$ cat config.mk
export PLATFORM = ihp-sg13g2
export DESIGN_NAME = btb_update_scheduler
export DESIGN_NICKNAME = d
export VERILOG_FILES = /design/src/rtl/btb_update_scheduler.sv
export SDC_FILE = /design/constraint.sdc
export NUM_CORES = 1
export LEC_CHECK = 0
export BUFFER_PORTS_ARGS = -buffer_cell sg13g2_buf_1
export CORE_MARGIN = 35
export CORE_UTILIZATION = 60
export DETAILED_ROUTE_END_ITERATION = 10
export PLACE_DENSITY_LB_ADDON = 0.08
export SETUP_SLACK_MARGIN = 0.1
export SYNTH_ARGS = -nofsm -noshare
export SYNTH_HDL_FRONTEND = slang
export SYNTH_SLANG_ARGS = --single-unit
$ cat constraint.sdc
create_clock -name clk -period 4.1 [get_ports clk]
set_input_delay 0.82 -clock clk [delete_from_list [all_inputs] [get_ports clk]]
set_output_delay 0.82 -clock clk [all_outputs]
set_load 0.01 [all_outputs]
$ cat src/rtl/btb_update_scheduler.sv
// btb_update_scheduler: serialises branch-resolution updates from two decode
// slots into the single write port of the branch target buffer. Updates are
// queued in program order, new entries are allocated round-robin, and the
// global-history register is shifted on every accepted resolution.
// Optional statistics counters are compiled in with BTB_SCHED_STATS_EN.
module btb_update_scheduler #(
    parameter int ENTRIES = 128,
    parameter int IDXW    = 7,
    parameter int QDEPTH  = 4,
    parameter int GHRW    = 2
) (
    input  logic                       clk,
    input  logic                       reset,
    input  logic                       flush,
    input  logic                       lookup_busy,
    input  logic                       upd0_valid,
    input  logic [31:0]                upd0_pc,
    input  logic [31:0]                upd0_target,
    input  logic                       upd0_taken,
    input  logic                       upd0_hit,
    input  logic [IDXW-1:0]            upd0_idx,
    input  logic                       upd1_valid,
    input  logic [31:0]                upd1_pc,
    input  logic [31:0]                upd1_target,
    input  logic                       upd1_taken,
    input  logic                       upd1_hit,
    input  logic [IDXW-1:0]            upd1_idx,
    output logic                       upd_ready,
    output logic                       btb_we,
    output logic [IDXW-1:0]            btb_widx,
    output logic [31:0]                btb_wpc,
    output logic [31:0]                btb_wtarget,
    output logic                       btb_wtaken,
    output logic                       btb_walloc,
    output logic [GHRW-1:0]            ghr,
    output logic [$clog2(QDEPTH):0]    q_count,
    output logic [15:0]                stat_writes,
    output logic [15:0]                stat_stalls
);

    localparam int PW = $clog2(QDEPTH);
    localparam int CW = PW + 1;

    typedef struct packed {
        logic [IDXW-1:0] idx;
        logic [31:0]     pc;
        logic [31:0]     target;
        logic            taken;
        logic            alloc;
    } entry_t;

    entry_t          fifo [QDEPTH];
    logic [PW-1:0]   rd_ptr;
    logic [PW-1:0]   wr_ptr;
    logic [IDXW-1:0] alloc_ptr;

    logic            empty;
    logic            acc0, acc1;
    logic            enq0, enq1;
    logic            al0, al1;
    entry_t          ent0, ent1;
    entry_t          head;
    logic [IDXW-1:0] alloc_next;
    logic [GHRW-1:0] ghr_next;
    logic [CW-1:0]   count_next;

    function automatic logic [IDXW-1:0] next_idx(input logic [IDXW-1:0] p);
        return (p == IDXW'(ENTRIES - 1)) ? '0 : p + IDXW'(1);
    endfunction

    assign empty     = (q_count == '0);
    // Room for two is required so both slots can always be accepted together.
    assign upd_ready = !flush && (q_count <= CW'(QDEPTH - 2));
    assign btb_we    = !empty && !lookup_busy && !flush;

    assign head        = fifo[rd_ptr];
    assign btb_widx    = empty ? '0 : head.idx;
    assign btb_wpc     = empty ? '0 : head.pc;
    assign btb_wtarget = empty ? '0 : head.target;
    assign btb_wtaken  = empty ? 1'b0 : head.taken;
    assign btb_walloc  = empty ? 1'b0 : head.alloc;

    // Classify each slot, pick its BTB index and compute next pointer/history values.
    always_comb begin
        acc0 = upd0_valid && upd_ready;
        acc1 = upd1_valid && upd_ready;
        al0  = acc0 && !upd0_hit && upd0_taken;
        al1  = acc1 && !upd1_hit && upd1_taken;
        enq0 = acc0 && (upd0_hit || upd0_taken);
        enq1 = acc1 && (upd1_hit || upd1_taken);

        ent0.idx    = upd0_hit ? upd0_idx : alloc_ptr;
        ent0.pc     = upd0_pc;
        ent0.target = upd0_target;
        ent0.taken  = upd0_taken;
        ent0.alloc  = !upd0_hit;

        ent1.idx    = upd1_hit ? upd1_idx : (al0 ? next_idx(alloc_ptr) : alloc_ptr);
        ent1.pc     = upd1_pc;
        ent1.target = upd1_target;
        ent1.taken  = upd1_taken;
        ent1.alloc  = !upd1_hit;

        alloc_next = alloc_ptr;
        if (al0 && al1)
            alloc_next = next_idx(next_idx(alloc_ptr));
        else if (al0 || al1)
            alloc_next = next_idx(alloc_ptr);

        ghr_next = ghr;
        if (acc0 && acc1)
            ghr_next = GHRW'({ghr, upd0_taken, upd1_taken});
        else if (acc0)
            ghr_next = GHRW'({ghr, upd0_taken});
        else if (acc1)
            ghr_next = GHRW'({ghr, upd1_taken});

        count_next = q_count + CW'(enq0) + CW'(enq1) - CW'(btb_we);
    end

    // Queue storage: slot 0 lands first, slot 1 directly behind it.
    always_ff @(posedge clk) begin
        if (enq0)
            fifo[wr_ptr] <= ent0;
        if (enq1)
            fifo[wr_ptr + PW'(enq0)] <= ent1;
    end

    // Queue pointers, occupancy, allocation pointer and global history.
    always_ff @(posedge clk or posedge reset) begin
        if (reset) begin
            rd_ptr    <= '0;
            wr_ptr    <= '0;
            q_count   <= '0;
            alloc_ptr <= '0;
            ghr       <= '0;
        end else if (flush) begin
            rd_ptr  <= '0;
            wr_ptr  <= '0;
            q_count <= '0;
        end else begin
            if (btb_we)
                rd_ptr <= rd_ptr + PW'(1);
            wr_ptr    <= wr_ptr + PW'(enq0) + PW'(enq1);
            q_count   <= count_next;
            alloc_ptr <= alloc_next;
            ghr       <= ghr_next;
        end
    end

`ifdef BTB_SCHED_STATS_EN
    // Saturating write/stall counters; flush deliberately leaves them alone.
    always_ff @(posedge clk or posedge reset) begin
        if (reset) begin
            stat_writes <= '0;
            stat_stalls <= '0;
        end else begin
            if (btb_we && stat_writes != 16'hFFFF)
                stat_writes <= stat_writes + 16'd1;
            if (!empty && lookup_busy && stat_stalls != 16'hFFFF)
                stat_stalls <= stat_stalls + 16'd1;
        end
    end
`else
    assign stat_writes = '0;
    assign stat_stalls = '0;
`endif

    slot0_idx_range: assert property (@(posedge clk) disable iff (reset)
        (upd0_valid && upd0_hit) |-> (32'(upd0_idx) < ENTRIES));
    slot1_idx_range: assert property (@(posedge clk) disable iff (reset)
        (upd1_valid && upd1_hit) |-> (32'(upd1_idx) < ENTRIES));

endmodule

# Word level (Yosys, flattened, before mapping)
# Memory sizes are Yosys's and may differ from the RTL's.
# Index checks and enable logic that the tools add are counted.
dict set report word_totals {
  reg_bits 16
  ram_bits 292
  inputBits 152
  out_inout_bits 112
  word_cells 68
  memories 1
}
# memory words word_bits rd rd_ports_with_merged_regs wr line
set memory_table {}
lappend memory_table {fifo 4 73 1 0 2 52} ;# entry_t fifo [QDEPTH];
dict set report op_classes {
  n_addsub 8
  order_cmp 1
  eq_ne 2
  mux 23
  bitwise 1
  reduce_logical 27
}
# cell n
set op_table {}
lappend op_table {{2-to-1 mux 32 bit} 2}
lappend op_table {{2-to-1 mux 7 bit} 8}
lappend op_table {{adder 7 x 1 -> 7 bit, second input constant} 2}
lappend op_table {{== test 7 bit, second input constant} 2}
lappend op_table {{logical AND 1 bit} 13}
lappend op_table {{2-to-1 mux 2 bit} 6}
lappend op_table {{adder 3 x 1 -> 3 bit} 2}
lappend op_table {{2-to-1 mux 1 bit} 6}
lappend op_table {{zero test 1 bit} 5}
lappend op_table {{adder 2 x 1 -> 2 bit} 2}
lappend op_table {{AND reduction 2 bit} 2}
lappend op_table {{nonzero test 2 bit} 2}
lappend op_table {{less-or-equal comparator 3 x 2 -> 1 bit, second input constant} 1}
lappend op_table {{zero test 3 bit} 1}
lappend op_table {{logical OR 1 bit} 3}
lappend op_table {{2-to-1 mux 3 bit} 1}
lappend op_table {{nonzero test 3 bit} 1}
lappend op_table {{subtractor 3 x 1 -> 3 bit} 1}
lappend op_table {{adder 2 x 1 -> 2 bit, second input constant} 1}
lappend op_table {{NOT 1 bit} 1}

# Longest topological paths before layout
# Gate-level depths: netlist of run 1.
dict set report logic_depth {
  depth_word 8
  ltp_mapped 12
  ltp_nobuf 6
}

# Least setup slack after synthesis of run 1
# No wires, ideal clock.
dict set report synth_path {
  path_type {input port to output port}
  startpoint {input port flush}
  endpoint {output port upd_ready}
  t_arrival_ns 1.325
  required_ns 3.280
  path_slack_ns 1.955
  path_stages 6
  path_buffers 4
  path_cell_list {buf_16 -> or2_1 -> buf_4 -> buf_16 -> nor2_1 -> buf_1}
}
dict set report synth_between {
  elab_chain_len 2
}
# item line
set synth_lines {}
lappend synth_lines {{from (decl)} 14} ;# input logic flush,
lappend synth_lines {{zero test 1 bit} 73} ;# assign upd_ready = !flush && (q_count <= CW'(QDEPTH - 2));
lappend synth_lines {{logical AND 1 bit} 73}
lappend synth_lines {{to (decl)} 28} ;# output logic upd_ready,
# Every way passes these cells.

# Worst setup path in the final report of run 1
dict set report layout_path {
  startpoint {register rd_ptr[0]}
  endpoint {output port btb_wpc[1]}
}
dict set report layout_between {
  elab_chain_len 2
}
# item line
set layout_lines {}
lappend layout_lines {{from (decl)} 53} ;# logic [PW-1:0] rd_ptr;
lappend layout_lines {{from (signal assigned)} 143} ;# rd_ptr <= rd_ptr + PW'(1);
lappend layout_lines {{memory (4 x 73 bit)} n/a}
lappend layout_lines {{2-to-1 mux 32 bit} 78} ;# assign btb_wpc = empty ? '0 : head.pc;
lappend layout_lines {{to (decl)} 31} ;# output logic [31:0] btb_wpc,
# Every way passes these cells.

==> results_tabular.tex, run 1 <==
\begin{tabular}{lr}
\hline
Metric & Value \\
\hline
\multicolumn{2}{l}{\textbf{Clock tree}} \\
Hold buffer count at CTS & 0 \\
Maximum count of clock buffers along a single path & 3 \\
TritonCTS clock tree & built \\
Number of clock sinks & roughly 300 \\
Num CTS Buffers & 48 \\
Root buffer cell & buf\_8 \\
Count of H-tree levels built during CTS & 3 \\
Total of cells resized after clock tree synthesis & 0 \\
Number of setup buffers added after CTS & 0 \\
Clock edge transition at the registers on the reported setup and hold paths & $\sim$0.030 ns \\
Clock latency reported for the late side of the worst-skew pair & between 0.3 and 0.4 ns \\
\multicolumn{2}{l}{\textbf{Die}} \\
Die Y-Extent & between 200 and 300 um \\
Tapcell count & 0 \\
Chip width & roughly 300 um \\
Die Area & 0.08781 mm2 \\
Initial cell density of the core & between 60\% and 70\% \\
Placeable core region & $\sim$0.050 mm2 \\
Number of standard-cell rows in the floorplan & roughly 60 \\
I/O pin count & about 260 \\
\multicolumn{2}{l}{\textbf{GRT}} \\
Initial antenna violation count & 0 \\
Global-route usage over all layers & about a tenth \\
Global-route wire length before repair & roughly 110000 um \\
Total global routing overflow & 0 \\
Via count of the first global-routing pass & 15070 \\
Maximum number of pins on one net before global-route repair & 9 \\
\multicolumn{2}{l}{\textbf{Critical path}} \\
Endpoint arrival time on the critical path & roughly 2.0 ns \\
Crit-path max FO & 8 \\
Kind of capture point of the worst setup path & output pin \\
Type of origin of the critical path & flop \\
Crit path required time & 3.28 ns \\
Type of the worst setup path & reg2out \\
\multicolumn{2}{l}{\textbf{Timing}} \\
Final count of hold timing violations & 0 \\
Unrepaired setup endpoints after global routing & false \\
Slew at the pin closest to its max-slew limit & approximately 0.77 ns \\
Pins over their fanout limit & 0 \\
Final Cycle Share & a little over two thirds \\
Final Skew & between 0.006 and 0.007 ns \\
PnR worst setup slack & around 1.3 ns \\
Post-layout minimum cycle time & between 2 and 3 ns \\
Max Transition Viols Final & 0 \\
Total of endpoints with negative setup slack in the final report & 0 \\
Headroom to the max-slew limit & 69.26\% \\
Fin Setup TNS & 0 ns \\
Maximum clock frequency & 351.3 MHz \\
\multicolumn{2}{l}{\textbf{Synthesis}} \\
Post-synthesis sequential area ratio & around half \\
Number of storage elements in the synthesis netlist & between 300 and 400 \\
Post-Syn Area & slightly above 0.03 mm2 \\
Syn avg cell area & around 18 um2 \\
Synth area leaders & dfrbpq\_1 (49\%), a22oi\_1 (10\%), mux4\_1 (9.1\%) \\
Post-Synthesis Cells & between 1500 and 2000 \\
Library cells used by synthesis & 39 \\
Yosys Warn Count & 1 \\
Portion of synthesized cell area occupied by the leading cell type & roughly half \\
Post-synthesis cell type with the largest combined area & dfrbpq\_1 \\
\multicolumn{2}{l}{\textbf{Routing}} \\
Number of violations reported at the end of detailed-routing iteration 0 & roughly 900 \\
Vias/cell & roughly 6.2 \\
Vias & about 15000 \\
Average routed wire per standard cell & around 31 um \\
Residual DRC count & 0 \\
Final Routed Wirelength & 73520 um \\
Length of the first detailed-routing pass in iterations & 5 \\
Post-detailed-route count of antenna-violating nets & 0 \\
\multicolumn{2}{l}{\textbf{Cells and area}} \\
Share of final-layout standard cells stronger than drive strength 1 & under 10\% \\
Fillers & 2325 \\
Layout overhead on the synthesized area & 16.88\% \\
Ant diodes & 0 \\
Layout Cell Area excl Fill & 0.03593 mm2 \\
Total Nets Final & between 2000 and 2500 \\
\multicolumn{2}{l}{\textbf{Placed design}} \\
DPL Wire Length & slightly below 60000 um \\
Number of I/O port buffers & approximately 230 \\
Place WS & about 1.3 ns \\
Routability congestion estimate & 0.5520 \\
Area after DPL & approximately 0.034 mm2 \\
\multicolumn{2}{l}{\textbf{Power}} \\
Cell area power density & between 300 and 400 mW/mm2 \\
Static leakage power & 1112 nW \\
Worst IR drop on VDD & approximately 0.0043 V \\
\multicolumn{2}{l}{\textbf{Status}} \\
Status & completed \\
\multicolumn{2}{l}{\textbf{Hold path}} \\
Worst Hold Class & reg2reg \\
\multicolumn{2}{l}{\textbf{Job}} \\
Max-cap violations & 0 \\
\hline
\end{tabular}
-- cell usage in the layout (no fill, tap or decap), types with 32 or more instances in the layout --
| cell | instances |
|---|---|
| buf_1 | 414 |
| dfrbpq_1 | 308 |
| o21ai_1 | 295 |
| tiehi | 292 |
| a22oi_1 | 282 |
| inv_1 | 211 |
| nand2_1 | 82 |
| nor2b_1 | 82 |
| mux4_1 | 73 |
| nand2b_1 | 66 |
| buf_16 | 40 |
| tielo | 32 |
-- registers in the layout (all words and copies together) (netlist names) --
signal and count:
rd_ptr 2, alloc_ptr 7, ghr 2, wr_ptr 2, q_count 3, fifo 292
-- final timing paths --
| kind | depth (start not counted) | end | slack, ns | startpoint |
|---|---|---|---|---|
| setup / recovery | 5 | btb_wpc[1] | 1.25 | rd_ptr[0] |
| hold / removal | 2 | fifo[3][10] | 0.28 | fifo[3][10] |
| setup reg to reg | 10 | fifo[0][36] | 1.82 | wr_ptr[1] |
| hold reg to reg | 2 | fifo[3][10] | 0.28 | fifo[3][10] |
| max in group asynchronous | 3 | rd_ptr[1] | 3.05 | reset |
| min in group asynchronous | 2 | ghr[1] | 0.78 | reset |
-- cells in the mapped netlist --
library cell  number
a21oi_2            1
nor3_2             2
nand3b_1           3
nand2_2            1
nor2b_1           82
and2_1            15
or4_1              3
nand2b_1          66
and3_2             1
nand2_1           82
buf_8             20
and3_1             4
dfrbpq_1         308
xor2_1             6
mux4_1            73
xnor2_1           11
nor3_1             8
nand4_1            1
nor4_2             2
or2_1              3
o21ai_1          295
a221oi_1           8
tiehi              1
buf_2             65
or3_1              1
tielo              1
a21oi_1            7
or3_2              2
mux2_2             1
nand3_1            4
nor2_1            24
mux2_1            22
buf_1             89
nor4_1             5
inv_2              3
buf_16             3
inv_1            211
a22oi_1          282
buf_4             35
-- stage by stage --
stage	hold WS, ns	utilization, %	power [mW]	cells
6_report	0.2794	71.25	10.98	2339
4_1_cts	0.2842	71.25	10.99	2339
3_3_place_gp	0.2722	67.21	8.434	2289
3_5_place_dp	0.2771	67.21	8.537	2289
5_1_grt	0.2955	71.25	11.43	2339
2_1_floorplan	0.2622	-	7.802	2073
-- critical path, stage by stage (launching register included) --
cell and delay (ns):
dfrbpq_1 0.35, buf_1 0.34, buf_1 0.42, mux4_1 0.39, nor2b_1 0.10, buf_1 0.10
-- per-layer routing --
| metal | wire (um) | vias up | track usage (%) |
|---|---|---|---|
| Metal1 | - | 7289 | - |
| Metal2 | 36870 | 6776 | 25.36 |
| Metal3 | 33770 | 456 | 17.37 |
| Metal4 | 2824 | 8 | 0.3190 |
| Metal5 | 51 | - | 0 |
-- layout make-up --
type / count / area (um2) / share of cell area [%]
Tie cell: 324 / 2351 / 6.545
Clock inverter: 1 / 10.89 / 0.03030
Clock buffer: 49 / 2027 / 5.641
Inverter: 214 / 1170 / 3.258
Multi-Input combinational cell: 1015 / 12110 / 33.71
Sequential cell: 308 / 15090 / 42.00
Timing Repair Buffer: 428 / 3166 / 8.813
-- power breakdown --
group	total [mW]	switching [mW]	internal [mW]
combinational	2.31	1.15	1.16
sequential	6.21	0.459	5.75
clock	2.46	0.881	1.58
-- logic make-up (layout without fill, tap and decap cells) --
kind of cell	count (synthesis)	in the layout	synth area share, %
mux	96	96	10.42
simple gates	309	309	8.864
buf+inv	426	692	11.46
xor+xnor	17	17	0.8031
compound gates	593	593	19.30
other cells	2	324	0.04724
flops	308	308	49.11
Note: power is estimated with default switching activity, not from simulation.
==> run 2: changes to the inputs <==
CORE_UTILIZATION = 58   (was 60)
clock period = 2.7 ns   (was 4.1 ns; I/O delays follow)
==> run 2 against run 1 <==
First-iteration DRC count decreased by 5.7%; clock power increased by 51%; worst setup slack got worse by 0.81 ns; clock-buffer cell count unchanged; final cell count increased by 1.3%; critical path type unchanged; critical endpoint is now btb_wpc[5]; largest cell class unchanged; highest routed layer unchanged.
==> results_tabular.tex, run 2 (synthesized netlist as in run 1, its figures left out) <==
\begin{tabular}{lr}
\hline
Metric & Value \\
\hline
\multicolumn{2}{l}{\textbf{Critical path}} \\
Most common cell on crit path & buf\_1 (unchanged) \\
Worst setup path startpoint & rd\_ptr[0] (unchanged) \\
CP max stage cell & buf\_1 (unchanged) \\
Kind of capture point of the worst setup path & output pin (unchanged) \\
Beginning of the worst register-to-register path & q\_count[2] (was wr\_ptr[1]) \\
Logic depth of the worst register-to-register path & 7 (was 10) \\
Crit path cell chain & buf\_1 > buf\_1 > mux4\_1 > nor2b\_1 > buf\_1 (unchanged) \\
Type of the worst setup path & reg2out (unchanged) \\
Endpoint arrival time on the critical path & 1.72 ns (was 2.03 ns) \\
Crit path required time & 2.16 ns (was 3.28 ns) \\
Crit-path max FO & 8 (unchanged) \\
Type of origin of the critical path & flop (unchanged) \\
Setup slack of the most critical reg-to-reg path & 0.74 ns (was 1.82 ns) \\
Worst stage delay on the critical path & 0.37 ns (was 0.42 ns) \\
\multicolumn{2}{l}{\textbf{Cells and area}} \\
Total Nets Final & 2521 (was 2491) \\
Layout overhead on the synthesized area & 17.67\% (was 16.88\%) \\
Register area & 0.01509 mm2 (unchanged) \\
Fillers & 2487 (was 2325) \\
Register with the highest flop count & fifo (unchanged) \\
Largest registers in the final layout & fifo: 292 flops, alloc\_ptr: 7 flops, q\_count: 3 flops (unchanged) \\
Most frequent standard cell in the layout excluding fill and tap cells & buf\_1 (unchanged) \\
Area of the multi-input gates & 0.01211 mm2 (unchanged) \\
Post-layout util & 69.36\% (was 71.25\%) \\
Flip-flop count of the largest register, all copies and words added & 292 (unchanged) \\
Ant diodes & 0 (unchanged) \\
Share of final-layout standard cells stronger than drive strength 1 & 4.052\% (was 3.292\%) \\
Highest-count cells in the layout ignoring fill and taps & buf\_1 (425), dfrbpq\_1 (308), o21ai\_1 (295) (was buf\_1 (414), dfrbpq\_1 (308), o21ai\_1 (295)) \\
\multicolumn{2}{l}{\textbf{Timing}} \\
Slew at the pin closest to its max-slew limit & 0.4549 ns (was 0.7707 ns) \\
Pins over their fanout limit & 0 (unchanged) \\
Final Cycle Share & a little over four fifths \\
Headroom to the max-slew limit & 81.86\% (was 69.26\%) \\
Unrepaired setup endpoints after global routing & false (unchanged) \\
Total of endpoints with negative setup slack in the final report & 0 (unchanged) \\
PnR worst setup slack & 0.4407 ns (was 1.254 ns) \\
Maximum clock frequency & between 400 and 500 MHz \\
Fin Setup TNS & 0 ns (unchanged) \\
Final Skew & 0.008191 ns (was 0.006099 ns) \\
Max Transition Viols Final & 0 (unchanged) \\
Final count of hold timing violations & 0 (unchanged) \\
Post-layout minimum cycle time & approximately 2.3 ns \\
\multicolumn{2}{l}{\textbf{Placed design}} \\
Place WS & 0.2746 ns (was 1.268 ns) \\
DPL Wire Length & 60180 um (was 58580 um) \\
Number of I/O port buffers & 231 (unchanged) \\
Routability congestion estimate & 0.5627 (was 0.5520) \\
\multicolumn{2}{l}{\textbf{GRT}} \\
Maximum number of pins on one net before global-route repair & 9 (unchanged) \\
Metal3 Resource Use GR & 17.60\% (was 17.37\%) \\
Global-route usage over all layers & 10.58\% (was 10.57\%) \\
Via count of the first global-routing pass & 15130 (was 15070) \\
Global-route wire length before repair & 111600 um (was 110300 um) \\
Total global routing overflow & 0 (unchanged) \\
Initial antenna violation count & 0 (unchanged) \\
Global routing usage on Metal2 & 25.22\% (was 25.36\%) \\
Global routing Metal4 resource utilization & 0.2259\% (was 0.3190\%) \\
Top Usage Layer GRT & Metal2 (unchanged) \\
\multicolumn{2}{l}{\textbf{Job}} \\
Max-cap violations & 0 (unchanged) \\
\multicolumn{2}{l}{\textbf{Routing}} \\
Residual DRC count & 0 (unchanged) \\
Length of the first detailed-routing pass in iterations & 4 (was 5) \\
Post-detailed-route count of antenna-violating nets & 0 (unchanged) \\
Final Routed Wirelength & 75370 um (was 73520 um) \\
Average routed wire per standard cell & 31.82 um (was 31.43 um) \\
Wire length on Metal2 & 37970 um (was 36870 um) \\
Number of violations reported at the end of detailed-routing iteration 0 & 833 (was 883) \\
DR WL Metal3 & 34650 um (was 33770 um) \\
Vias/cell & 6.198 (was 6.212) \\
Vias & 14680 (was 14530) \\
Metal4 routed wirelength & 2748 um (was 2824 um) \\
\multicolumn{2}{l}{\textbf{Clock tree}} \\
TritonCTS clock tree & built (unchanged) \\
Maximum count of clock buffers along a single path & 3 (unchanged) \\
Hold buffer count at CTS & 0 (unchanged) \\
Clock latency reported for the late side of the worst-skew pair & 0.31 ns (about the same) \\
Num CTS Buffers & 48 (unchanged) \\
Root buffer cell & buf\_8 (unchanged) \\
Clock edge transition at the registers on the reported setup and hold paths & 0.03 ns (about the same) \\
Count of H-tree levels built during CTS & 3 (unchanged) \\
Number of clock sinks & 308 (unchanged) \\
Number of setup buffers added after CTS & 0 (unchanged) \\
Total of cells resized after clock tree synthesis & 0 (unchanged) \\
\multicolumn{2}{l}{\textbf{Power}} \\
Worst IR drop on VDD & 0.01617 V (was 0.004273 V) \\
Static leakage power & 1204 nW (was 1112 nW) \\
Total chip power & 16.69 mW (was 10.98 mW) \\
Cell area power density & 461.4 mW/mm2 (was 305.6 mW/mm2) \\
\multicolumn{2}{l}{\textbf{Hold path}} \\
Depth of the worst hold-timing path & 2 (unchanged) \\
Worst min-delay path startpoint & fifo[1][0] (was fifo[3][10]) \\
Worst Hold Class & reg2reg (unchanged) \\
\multicolumn{2}{l}{\textbf{Die}} \\
Die Y-Extent & 300.2 um (was 296.3 um) \\
Chip width & 300.2 um (was 296.3 um) \\
I/O pin count & 264 (unchanged) \\
Initial cell density of the core & 58.94\% (was 60.96\%) \\
Die Area & 0.09012 mm2 (was 0.08781 mm2) \\
Placeable core region & 0.05215 mm2 (was 0.05042 mm2) \\
Number of standard-cell rows in the floorplan & 60 (was 59) \\
Tapcell count & 0 (unchanged) \\
\multicolumn{2}{l}{\textbf{Status}} \\
Status & completed (unchanged) \\
\hline
\end{tabular}
==> run 2: cell count changes in the layout (fill, tap and decap cells not counted), sizes merged <==
cell	before	now
buf	477	507
==> run 2: through the flow <==
step,std cells,hold slack (ns),area (um2)
after floorplan,2073,0.2622,33070
after global placement,2319,0.2711,34130
after detailed placement,2319,0.2771,34130
after CTS,2369,0.2843,36170
after global routing,2369,0.3019,36170
final,2369,0.2814,36170
==> run 2: final cells by class <==
cell class | instances | share of cell area (%)
multi-input cells | 1015 | 33.49
flip-flops and latches | 308 | 41.72
inverters | 214 | 3.236
clock inverters | 1 | 0.03010
clock buffers | 49 | 5.603
repair buffers | 458 | 9.426
tie cells | 324 | 6.501
==> run 2: path summary, 6_finish.rpt <==
check                                to
max reg2reg                 fifo[1][63]
max in group asynchronous     wr_ptr[0]
min                          fifo[1][0]
min in group asynchronous  alloc_ptr[4]
min reg2reg                  fifo[1][0]
max                          btb_wpc[5]
==> run 2: where the power goes <==
| group | switching [mW] | total [mW] | internal [mW] |
|---|---|---|---|
| clock network | 1.33 | 3.72 | 2.39 |
| registers | 0.707 | 9.44 | 8.73 |
| logic | 1.75 | 3.53 | 1.78 |
==> run 2: layer usage <==
metal   vias up  part of all wire [%]
Metal4        2                   3.6
Metal3      428                    46
Metal1     7367                     -
Metal2     6887                    50
Metal5        -                0.0013
==> run 2: worst max-delay path, delay by kind of cell, from the launching register on <==
family                 cells  cell delay [ns]
buffers and inverters      3             0.72
muxes                      1             0.32
DFF                        1             0.29
and+or+nand+nor            1             0.08
